$ cat src/rtl/seq_divider.sv
// seq_divider: sequential restoring divider, WIDTH steps per operation with a one-cycle done pulse.
// Define SEQ_DIVIDER_SIGNED_EN for two's-complement operands (magnitude divide plus sign fix-up).
module seq_divider #(
  parameter int WIDTH = 4
) (
  input  logic             clk,
  input  logic             rst,
  input  logic             start,
  input  logic [WIDTH-1:0] dividend,
  input  logic [WIDTH-1:0] divisor,
  output logic             busy,
  output logic             done,
  output logic [WIDTH-1:0] quotient,
  output logic [WIDTH-1:0] remainder,
  output logic             div_by_zero
);
  localparam int CW = $clog2(WIDTH);
  typedef enum logic [1:0] {IDLE, RUN, DONE} state_t;
  state_t state_q, state_d;
  logic [CW-1:0] cnt_q, cnt_d;
  logic [WIDTH-1:0] p_q, p_d, q_q, q_d, d_q, d_d, n_q, n_d;
  logic [WIDTH-1:0] quo_q, quo_d, rem_q, rem_d;
  logic [WIDTH-1:0] a_mag, b_mag, diff, p_nx, q_nx, q_fin, r_fin;
  logic [WIDTH:0] p_sh;
  logic dbz_q, dbz_d, accept, last, ge, dz;
  assign accept = start && state_q != RUN;
  assign last = cnt_q == CW'(WIDTH - 1);
  assign dz = d_q == '0;
  assign p_sh = {p_q, q_q[WIDTH-1]};
  assign ge = p_sh >= {1'b0, d_q};
  // Compare is WIDTH+1 bits; when ge the true difference is below the divisor, so WIDTH bits hold it exactly.
  assign diff = p_sh[WIDTH-1:0] - d_q;
  assign p_nx = ge ? diff : p_sh[WIDTH-1:0];
  assign q_nx = {q_q[WIDTH-2:0], ge};
`ifdef SEQ_DIVIDER_SIGNED_EN
  logic sd_q;
  always_ff @(posedge clk or posedge rst)
    if (rst) sd_q <= 1'b0;
    else if (accept) sd_q <= divisor[WIDTH-1];
  assign a_mag = dividend[WIDTH-1] ? -dividend : dividend;
  assign b_mag = divisor[WIDTH-1] ? -divisor : divisor;
  assign q_fin = dz ? '1 : (n_q[WIDTH-1] ^ sd_q) ? -q_nx : q_nx;
  assign r_fin = dz ? n_q : n_q[WIDTH-1] ? -p_nx : p_nx;
`else
  assign a_mag = dividend;
  assign b_mag = divisor;
  assign q_fin = dz ? '1 : q_nx;
  assign r_fin = dz ? n_q : p_nx;
`endif
  always_comb begin
    state_d = state_q;
    cnt_d = cnt_q;
    p_d = p_q;
    q_d = q_q;
    d_d = d_q;
    n_d = n_q;
    quo_d = quo_q;
    rem_d = rem_q;
    dbz_d = dbz_q;
    if (accept) begin
      state_d = RUN;
      cnt_d = '0;
      p_d = '0;
      q_d = a_mag;
      d_d = b_mag;
      n_d = dividend;
    end else if (state_q == RUN) begin
      cnt_d = cnt_q + CW'(1);
      p_d = p_nx;
      q_d = q_nx;
      if (last) begin
        state_d = DONE;
        quo_d = q_fin;
        rem_d = r_fin;
        dbz_d = dz;
      end
    end else if (state_q == DONE) begin
      state_d = IDLE;
    end
  end
  always_ff @(posedge clk or posedge rst)
    if (rst) begin
      state_q <= IDLE;
      cnt_q <= '0;
      p_q <= '0;
      q_q <= '0;
      d_q <= '0;
      n_q <= '0;
      quo_q <= '0;
      rem_q <= '0;
      dbz_q <= 1'b0;
    end else begin
      state_q <= state_d;
      cnt_q <= cnt_d;
      p_q <= p_d;
      q_q <= q_d;
      d_q <= d_d;
      n_q <= n_d;
      quo_q <= quo_d;
      rem_q <= rem_d;
      dbz_q <= dbz_d;
    end
  assign busy = state_q == RUN;
  assign done = state_q == DONE;
  assign quotient = quo_q;
  assign remainder = rem_q;
  assign div_by_zero = dbz_q;
endmodule

$ cat config.mk
export PLATFORM = asap7
export DESIGN_NAME = seq_divider
export DESIGN_NICKNAME = d
export VERILOG_FILES = /design/src/rtl/seq_divider.sv
export SDC_FILE = /design/constraint.sdc
export NUM_CORES = 1
export LEC_CHECK = 0
export BUFFER_PORTS_ARGS = -buffer_cell BUFx4_ASAP7_75t_R
export CAP_MARGIN = 0
export CORE_UTILIZATION = 55
export CORNER = TC
export DETAILED_ROUTE_END_ITERATION = 8
export GPL_ROUTABILITY_DRIVEN = 0
export PLACE_DENSITY_LB_ADDON = 0.3
export SKIP_CTS_REPAIR_TIMING = 1
export SLEW_MARGIN = 20
export SYNTH_ARGS = -nofsm -noshare
export SYNTH_HDL_FRONTEND = slang
export SYNTH_SLANG_ARGS = --single-unit
$ cat constraint.sdc
# times in ps, capacitances in fF
create_clock -name clk -period 390 [get_ports clk]
set_input_delay 39 -clock clk [delete_from_list [all_inputs] [get_ports clk]]
set_output_delay 39 -clock clk [all_outputs]
set_load 2 [all_outputs]
* Word-level counts from Yosys, hierarchy flattened *
Cells that the tools add are included.
Widths: inputs -> output; s select.

operators by class
  add/subtract/negate cells = 2
  multiply operators = 0
  divide/modulo/power cells = 0
  $lt $le $gt $ge = 1
  equality and inequality tests = 5
  shift operators = 0
  muxes and demuxes = 13
  bitwise operators = 1
  reduce and logical (&&, ||, !) cells = 6

operators by type and width
  operator             count
  $mux 4               7
  $mux 2               6
  $ge 5x4->1           1
  $eq 2x2->1 const B   2
  $logic_not 4->1      1
  $sub 4x4->4          1
  $ne 3x1->1 const B   1
  $reduce_and 3->1     1
  $reduce_bool 3->1    1
  $add 2x1->2 const B  1
  $eq 2x1->1 const B   1
  $ne 2x1->1 const B   1
  $reduce_and 2->1     1
  $reduce_bool 2->1    1
  $logic_and 1x1->1    1
  $not 1->1            1

word-level totals
  register bits = 29
  latch bits = 0
  bits in writable memories = 0
  memory bits (read-only) = 0
  bits of input ports = 11
  output and inout bits = 11
  memories = 0

* Logic depth before layout (Yosys ltp) *
Gate-level depths: netlist of run 1.

  depth in word-level cells = 4
  mapped depth = 7
  mapped depth without buffers = 7

* Worst setup path after synthesis of run 1 *
No wires, ideal clock.

  kind = flip-flop to flip-flop
  from = register d_q[1]
  to = register rem_q[1], in the netlist remainder[1]
  arrival = 264.1 ps
  required time = 381.5 ps
  path slack = 117.4 ps
  stages on the path, launching flop included = 8
  period minus slack after synthesis = 272.6 ps
  cell sequence = DFFASRHQNx1 > INVx1 > AND3x4 > AO221x1 > BUFx6f > AND4x1 > AOI21x1 > AO222x2

between the ends
  cells in the longest elaborated chain, start to end = 3
  elaborated cells on any way between the ends = 5
  those cells by class = add/sub: 1; order compare: 1; mux: 2; reduce/logical: 1

ends and longest elaborated chain
  element                                    line    text
  start: declaration                         21      logic [WIDTH-1:0] p_q, p_d, q_q, q_d, d_q, d_d, n_q, n_d;
  start signal: assignment                   87      d_q <= '0;
  start signal: assignment                   97      d_q <= d_d;
  $sub 4x4->4 or $ge 5x4->1 (tied branches)  32, 30
  $mux 4                                     33      assign p_nx = ge ? diff : p_sh[WIDTH-1:0];
  $mux 4 (*)                                 48      assign r_fin = dz ? n_q : p_nx;
  end signal: assignment                     100     rem_q <= rem_d;
  end: declaration                           22      logic [WIDTH-1:0] quo_q, quo_d, rem_q, rem_d;

Every way passes the cells marked *; elsewhere a longest branch is shown, timed or not.
A chain may end at the register's enable or synchronous reset.

* Worst setup path in the final report of run 1 *
  from = register state_q[0]
  to = output port busy

between the ends
  cells in the longest elaborated chain, start to end = 1

ends and longest elaborated chain
  element                   line  text
  start: declaration        19    state_t state_q, state_d;
  start signal: assignment  93    state_q <= state_d;
  $eq 2x1->1                103   assign busy = state_q == RUN;
  end: declaration          11    output logic busy,

No other way between the ends.

==> flow_summary.json, run 1 <==
{
  "viasPerCell": 6.09,
  "crit_type": "flip-flop to primary output",
  "synth-compound-area-share": 0.265,
  "fp.dieW_um": 8.58,
  "synth_cells": 165,
  "slew_headroom": 0.560,
  "pre_cts_slack_ps": 83.7,
  "crit_arrival_ps": 298,
  "cts_tree": "done",
  "finalClockSkew_ps": 3.54,
  "rows": 24,
  "synth_flop_cell": "DFFASRHQNx1",
  "portBuffers": 21,
  "route.m4.wl_um": 41,
  "regArea_um2": 11.0,
  "powerDensity_nw_per_um2": 19200,
  "drt-initial-drc-count": 43,
  "worst_setup_path_start_kind": "flip-flop",
  "crit_required_ps": 351,
  "crit_start": "state_q[0]$_DFFE_PP0P_",
  "p_leak_nw": 18.6,
  "cts_made_buffers": 5,
  "vias": 1620,
  "async_flop_share": 1.00,
  "die-height_um": 8.58,
  "synth_area_um2": 23.8,
  "place_inst": 256,
  "dieArea_um2": 73.6,
  "endpoint_kind": "primary output",
  "post-route-min-period_ps": 337,
  "rsz0062_at_grt": "false",
  "syn_avg_cell_area_um2": 0.144,
  "clk_root_buffer_cell": "BUFx2",
  "fmax_mhz": 2970,
  "maxCapViolCount": 0,
  "synthDistinctLibCells": 33,
  "final_area_um2": 29.0,
  "antenna_cells": 0,
  "dpl.hpwl_um": 339,
  "placed_cell_area_um2": 28.0,
  "area_growth_pct": 21.7,
  "io_pins": 22,
  "setup_viol": 0,
  "intPower_w": 0.000332,
  "comb_power_share": 0.546,
  "multi_input_area_um2": 10.7,
  "post_drt_wl_per_cell_um": 1.64,
  "switching_share": 0.405,
  "ir_drop_uv": 3470,
  "finalMaxSlewViolations": 0,
  "fin_cells": 266,
  "grt_use_total": 0.0753,
  "clkPwrFrac": 0.099,
  "synthSimpleGateAreaFrac": 0.154,
  "first_pass_iters": 4,
  "fin_ws_ps": 52.8,
  "tightest_slew_ps": 141,
  "ant_nets": 0,
  "initial_utilization": 0.562,
  "p_switching_w": 0.000225,
  "clk_pin_slew_ps": 28,
  "synthXorXnorAreaFrac": 0.0208,
  "drc_errors": 0,
  "outcome": "finished, final reports clean",
  "htreeDepth": 2,
  "crit_fanout": 13,
  "ys_warn_count": 1,
  "worstReg2RegStart": "state_q[0]$_DFFE_PP0P_",
  "fin_util": 0.685,
  "coreArea_um2": 42.3,
  "grt_pass1_wl_um": 700,
  "grt_overflow": 0,
  "synth-adder-area-share": 0.00857,
  "n_fill_cell": 249,
  "drive_gt1_frac": 0.294,
  "synth-seq-cells": 29,
  "pwr-share-seq": 0.356,
  "clock_latency_ps": 50,
  "wl_m2_um": 155,
  "synth_comb_area_leader": "compound AO/OA/AOI/OAI gates",
  "nets": 229,
  "finalHoldViolCount": 0,
  "clockBufferDepth": 2,
  "wl_um": 436,
  "ys_seq_area_frac": 0.462,
  "grt_max_degree": 30,
  "dr_wl_m3_um": 227,
  "cts.sinks": 29,
  "finalCritPeriodShare": 0.865,
  "setup_tns_ps": 0,
  "grt_pass1_vias": 1491,
  "hp-class": "input pin to async pin"
}
worst paths after layout:
| kind | end | slack, ps | depth (start not counted) |
|---|---|---|---|
| min in group clk | d_q[2]$_DFFE_PP0P_ | 15 | 2 |
| min reg2reg | quotient[1]$_DFFE_PP0P_ | 57 | 1 |
| max in group asynchronous | n_q[2]$_DFFE_PP0P_ | 289 | 4 |
| min | div_by_zero$_DFFE_PP0P_ | 9 | 2 |
| max | busy | 53 | 4 |
| max reg2reg | remainder[1]$_DFFE_PP0P_ | 77 | 5 |
sequential cells by signal (all words and copies together) (netlist names):
signal	cells
cnt_q	2
d_q	4
div_by_zero	1
n_q	4
p_q	4
q_q	4
quotient	4
remainder	4
state_q	2
synthesized netlist by cell type, types with 2 or more instances:
cell type	instances	share of area
AOI22x1	3	0.018
OA211x2	4	0.020
AND3x1	3	0.011
NAND2x1	19	0.070
BUFx2	5	0.015
AO22x1	2	0.011
AND2x2	2	0.0073
BUFx6f	2	0.012
OA21x2	16	0.069
AND4x1	2	0.0086
INVx1	29	0.053
OR3x1	4	0.015
DFFASRHQNx1	29	0.46
AO222x2	2	0.015
AOI21x1	3	0.015
OAI21x1	3	0.015
INVx4	2	0.0073
AO21x1	16	0.059
NOR2x1	3	0.011
AO221x1	2	0.012
AO31x2	2	0.020
per-layer routing:
metal,track usage,part of all wire,up-vias
M7,0,0,-
M3,0.146,0.52,84
M1,-,-,625
M4,0.0280,0.094,17
M6,0,0,0
M5,0.0310,0.028,0
M2,0.164,0.36,894
power by group through the flow:
stage	Sequential [W]	Combinational, W	Clock (W)
5_1_grt	0.000201	0.000317	0.0000577
3_3_place_gp	0.000200	0.000294	0
6_report	0.000198	0.000304	0.0000549
4_1_cts	0.000198	0.000303	0.0000552
2_1_floorplan	0.000193	0.000261	0
3_5_place_dp	0.000201	0.000301	0
worst max-delay path: stages (launching register included):
cell and delay, ps:
DFFASRHQNx1 64, INVx1 24, NAND2x1 55, INVx1 56, BUFx4 47
through the flow:
step                hold WS [ps]  power (W)
floorplan                   49.7   0.000454
CTS                         14.4   0.000556
detailed placement          56.9   0.000502
finish                      8.98   0.000557
global route                8.33   0.000576
global placement            57.9   0.000493
cell usage in the layout (no fill, tap or decap), types with 2 or more instances in the layout:
cell	netlist	layout
OA211x2	4	4
OAI21x1	3	3
NOR2x1	3	3
AOI22x1	3	3
OA21x2	16	16
DFFASRHQNx1	29	29
BUFx4	0	21
TIEHIx1	1	29
BUFx6f	2	2
AOI21x1	3	3
AO222x2	2	2
AO21x1	16	16
OR3x1	4	4
AO221x1	2	2
NAND2x1	19	19
AND2x2	2	2
AND4x1	2	2
INVx1	29	29
BUFx2	5	6
AO31x2	2	2
AO22x1	2	2
AND3x1	3	3
INVx4	2	2
area by class of cell:
class	count	share of cell area
Clock buffer	7	0.0211
Clock inverter	1	0.00252
Multi-Input combinational cell	97	0.368
Inverter	31	0.0498
Timing Repair Buffer	24	0.0870
Sequential cell	29	0.379
Tap cell	48	0.0483
Tie cell	29	0.0438
cells by family after synthesis:
group	count (synthesis)
and+or+nand+nor	38
adders and majority gates	1
AOI/OAI and AO/OA	55
buffers and inverters	38
other	1
DFF	29
xor gates and xnor gates	3
Power figures use the tool's default switching activity.
==> run 2, diff against run 1 <==
- clock period: 390 -> 370 ps (I/O delays scaled with it)
==> flow_summary.json, run 2 (synthesis gave the netlist of run 1 again) <==
{
  "reg2regPathDepth": 6,
  "place_inst": 257,
  "p_switching_w": 0.000233,
  "cts_made_buffers": 5,
  "drc_errors": 0,
  "cp.buffers_inverters": 4,
  "switching_share": 0.398,
  "viasPerCell": 6.06,
  "pwr-share-seq": 0.356,
  "htreeDepth": 2,
  "layout_common_cells": "INVx1 (29), DFFASRHQNx1 (29), TIEHIx1 (29), BUFx4 (21), NAND2x1 (19)",
  "finalClockSkew_ps": 4.57,
  "dpl.hpwl_um": 315,
  "rows": 24,
  "finalCritPeriodShare": 0.841,
  "crit_start": "state_q[0]$_DFFE_PP0P_",
  "path_cells": "INVx1 > NAND2x1 > BUFx3 > INVx1 > BUFx4",
  "fmax_mhz": 3220,
  "cp_top_family": "buffers and inverters",
  "finalHoldViolCount": 0,
  "outcome": "finished, final reports clean",
  "n_fill_cell": 206,
  "post-route-min-period_ps": 311,
  "regArea_um2": 11.0,
  "hp-start": "divisor[0]",
  "crit_path_frequent_cell": "INVx1",
  "clockBufferDepth": 2,
  "grt_pass1_wl_um": 677,
  "io_pins": 22,
  "crit_type": "flip-flop to primary output",
  "comb_power_share": 0.545,
  "first_pass_iters": 3,
  "p_leak_nw": 18.8,
  "crit_fanout": 12,
  "die-height_um": 8.58,
  "ir_drop_uv": 4060,
  "drive_gt1_frac": 0.300,
  "area_growth_pct": 22.4,
  "r2r_end": "remainder[1]$_DFFE_PP0P_",
  "coreArea_um2": 42.3,
  "cts.sinks": 29,
  "hp-class": "input pin to flip-flop",
  "setup_viol": 0,
  "regToRegSetupSlack_ps": 79,
  "critPathMaxStageDelay_ps": 65,
  "busiest_layer": "M2",
  "powerDensity_nw_per_um2": 20000,
  "tightest_slew_ps": 136,
  "antenna_cells": 0,
  "crit_arrival_ps": 274,
  "intPower_w": 0.000351,
  "worstReg2RegStart": "d_q[1]$_DFFE_PP0P_",
  "initial_utilization": 0.562,
  "setup_tns_ps": 0,
  "rsz0062_at_grt": "false",
  "grt_overflow": 0,
  "use_m3": 0.146,
  "finalMaxSlewViolations": 0,
  "wl_um": 411,
  "cp_slowest_cell": "DFFASRHQNx1",
  "clock_latency_ps": 51,
  "maxCapViolCount": 0,
  "worst_setup_path_start_kind": "flip-flop",
  "vias": 1623,
  "nets": 231,
  "post_drt_wl_per_cell_um": 1.53,
  "drt-initial-drc-count": 32,
  "hold_depth": 2,
  "crit_required_ps": 333,
  "fin_cells": 268,
  "multi_input_area_um2": 10.7,
  "fp.dieW_um": 8.58,
  "clkPwrFrac": 0.100,
  "m2_usage": 0.154,
  "clk_pin_slew_ps": 28,
  "dieArea_um2": 73.6,
  "hold_ws_ps": 13.1,
  "clk_root_buffer_cell": "BUFx2",
  "endpoint_kind": "primary output",
  "grt_use_total": 0.0727,
  "hold_end": "d_q[0]$_DFFE_PP0P_",
  "ant_nets": 0,
  "grt_max_degree": 30,
  "slew_headroom": 0.576,
  "cts_tree": "done",
  "grt_pass1_vias": 1451,
  "use_m4": 0.0324,
  "portBuffers": 21
}
==> run 2: cell types whose count changed in the layout (fill, tap and decap cells not counted), sizes merged <==
cell | before | now
BUF | 31 | 33
==> run 2: final cells by class <==
cell class                 instances  share of cell area
clock buffer                       7              0.0210
clock inverter                     1             0.00250
inverter                          31              0.0495
multi-input combinational         97               0.366
sequential                        29               0.377
tap                               48              0.0480
tie                               29              0.0435
timing repair buffer              26              0.0920
==> run 2: worst register-to-register path, stage by stage, from the launching register on <==
cell and delay (ps):
DFFASRHQNx1 82, INVx1 25, AND3x4 32, AO221x1 49, AND4x1 41, AOI21x1 12
AO222x2 45
==> run 2: how the worst max path moves through the flow <==
stage | slack, ps | end | cells past startpoint
3_3_place_gp | 92 | remainder[1]$_DFFE_PP0P_ | 6
6_report | 59 | busy | 5
3_5_place_dp | 86 | p_q[0]$_DFFE_PP0P_ | 6
2_1_floorplan | 97 | remainder[1]$_DFFE_PP0P_ | 7
5_1_grt | 44 | busy | 5
4_1_cts | 55 | busy | 5
==> run 2: routing by layer <==
| metal | part of all wire | wire length [um] | vias to the layer above |
|---|---|---|---|
| M1 | - | - | 629 |
| M2 | 0.36 | 148 | 902 |
| M3 | 0.51 | 208 | 76 |
| M4 | 0.10 | 43 | 16 |
| M5 | 0.027 | 11 | 0 |
| M6 | 0 | 0 | 0 |
| M7 | 0 | 0 | - |
==> run 2: power groups by stage <==
stage                     logic (W)  clock network (W)  registers (W)
after floorplan            0.000275                  0       0.000204
after global placement     0.000313                  0       0.000209
after detailed placement   0.000318                  0       0.000211
after CTS                  0.000318          0.0000590       0.000208
after global routing       0.000332          0.0000610       0.000211
final                      0.000318          0.0000582       0.000208
==> run 2: through the flow <==
stage / area, um^2 / worst slack, ps / power (W) / utilization
after CTS: 28.8 / 55.3 / 0.000585 / 0.680
after global routing: 29.1 / 43.5 / 0.000604 / 0.688
after global placement: 28.1 / 91.6 / 0.000522 / 0.664
after detailed placement: 28.1 / 85.8 / 0.000528 / 0.664
after floorplan: 25.0 / 97.4 / 0.000479 / -
final: 29.1 / 59.0 / 0.000584 / 0.688
==> run 3, diff against run 2 <==
- CORE_UTILIZATION: 55 -> 52
- clock period: 370 -> 270 ps (I/O delays scaled with it)
==> flow_summary.json, run 3 (synthesis gave the netlist of run 1 again) <==
{
  "viasPerCell": 6.10,
  "finalCritPeriodShare": 0.982,
  "cts_made_buffers": 5,
  "route.m4.wl_um": 42,
  "r2r_end": "remainder[1]$_DFFE_PP0P_",
  "switching_share": 0.389,
  "coreArea_um2": 43.4,
  "crit_fanout": 5,
  "comb_power_share": 0.590,
  "powerDensity_nw_per_um2": 28100,
  "wl_m2_um": 157,
  "hold_ws_ps": 5.78,
  "initial_utilization": 0.549,
  "post_drt_wl_per_cell_um": 1.55,
  "rsz0062_at_grt": "true",
  "reg2regPathDepth": 6,
  "htreeDepth": 2,
  "hp-class": "input pin to flip-flop",
  "worstReg2RegStart": "d_q[2]$_DFFE_PP0P_",
  "layout_common_cells": "DFFASRHQNx1 (29), TIEHIx1 (29), INVx1 (27), BUFx4 (21), NAND2x1 (18)",
  "slew_headroom": 0.725,
  "clk_pin_slew_ps": 25,
  "die-height_um": 8.77,
  "hp-start": "divisor[0]",
  "crit_arrival_ps": 306,
  "pre_cts_slack_ps": -2.12,
  "worst_setup_path_start_kind": "flip-flop",
  "clk_root_buffer_cell": "BUFx2",
  "nets": 242,
  "drt-initial-drc-count": 16,
  "setup_tns_ps": 0,
  "hold_depth": 2,
  "grt_pass1_wl_um": 738,
  "ir_drop_uv": 5330,
  "clkPwrFrac": 0.087,
  "grt_max_degree": 30,
  "regToRegSetupSlack_ps": 5,
  "p_leak_nw": 20.2,
  "maxCapViolCount": 0,
  "setup_viol": 0,
  "wl_um": 431,
  "dpl.hpwl_um": 343,
  "clockBufferDepth": 2,
  "dr_wl_m3_um": 217,
  "grt_overflow": 0,
  "p_switching_w": 0.000330,
  "clock_latency_ps": 48,
  "hold_end": "d_q[0]$_DFFE_PP0P_",
  "pwr-share-seq": 0.323,
  "drive_gt1_frac": 0.352,
  "drc_errors": 0,
  "fp.dieW_um": 8.77,
  "portBuffers": 21,
  "cts.sinks": 29,
  "vias": 1696,
  "antenna_cells": 0,
  "fmax_mhz": 3770,
  "rows": 24,
  "dieArea_um2": 76.8,
  "cts_tree": "done",
  "power_w": 0.000846,
  "crit_required_ps": 311,
  "crit_type": "flip-flop to flip-flop",
  "area_growth_pct": 26.5,
  "grt_pass1_vias": 1674,
  "endpoint_kind": "flip-flop",
  "fin_ws_ps": 4.74,
  "intPower_w": 0.000517,
  "outcome": "finished, final reports clean",
  "io_pins": 22,
  "finalClockSkew_ps": 4.71,
  "grt_use_total": 0.0748,
  "tightest_slew_ps": 88.0,
  "post-route-min-period_ps": 265,
  "finalMaxSlewViolations": 0,
  "finalHoldViolCount": 0,
  "ant_nets": 0,
  "first_pass_iters": 4
}
## run 3: through the flow
stage | instance area, um^2 | util | std cells
finish | 30.1 | 0.694 | 278
global route | 30.1 | 0.694 | 278
global placement | 29.1 | 0.672 | 269
detailed placement | 29.1 | 0.672 | 269
floorplan | 25.0 | - | 193
CTS | 29.8 | 0.686 | 276
## run 3: area by class of cell
cell class / count / area (um^2)
Sequential cell: 29 / 11.0
Tie cell: 29 / 1.27
Inverter: 31 / 1.47
Clock buffer: 7 / 0.612
Fill cell: 225 / 13.3
Tap cell: 48 / 1.40
Multi-Input combinational cell: 97 / 10.8
Timing Repair Buffer: 37 / 3.60
## run 3: worst max-delay path by stage
stage | from | endpoint | slack, ps
floorplan | d_q[1]$_DFFE_PP0P_ | remainder[1]$_DFFE_PP0P_ | -2
global placement | p_q[1]$_DFFE_PP0P_ | remainder[1]$_DFFE_PP0P_ | 5
detailed placement | p_q[1]$_DFFE_PP0P_ | remainder[1]$_DFFE_PP0P_ | -2
CTS | state_q[1]$_DFFE_PP0P_ | busy | -18
global route | d_q[0]$_DFFE_PP0P_ | remainder[2]$_DFFE_PP0P_ | -0.2
finish | d_q[2]$_DFFE_PP0P_ | remainder[1]$_DFFE_PP0P_ | 5
## run 3: power by group through the flow
stage / Sequential, W / Combinational [W] / Clock (W)
3_3_place_gp: 0.000275 / 0.000473 / 0
3_5_place_dp: 0.000278 / 0.000481 / 0
6_report: 0.000273 / 0.000499 / 0.0000738
4_1_cts: 0.000273 / 0.000482 / 0.0000747
5_1_grt: 0.000277 / 0.000520 / 0.0000789
2_1_floorplan: 0.000279 / 0.000377 / 0
## run 3: critical path: stages (launching register included)
cell and delay (ps):
DFFASRHQNx1 78, BUFx6f 28, NAND2x1 14, AO221x2 44, AND4x1 36, AOI21x1 13, AO222x2 44
## run 3: routing by layer
layer | vias up | track usage | part of all wire
M1 | 649 | - | -
M2 | 939 | 0.159 | 0.36
M6 | 0 | 0 | 0
M5 | 0 | 0.0264 | 0.032
M4 | 15 | 0.0257 | 0.097
M7 | - | 0 | 0
M3 | 93 | 0.154 | 0.50
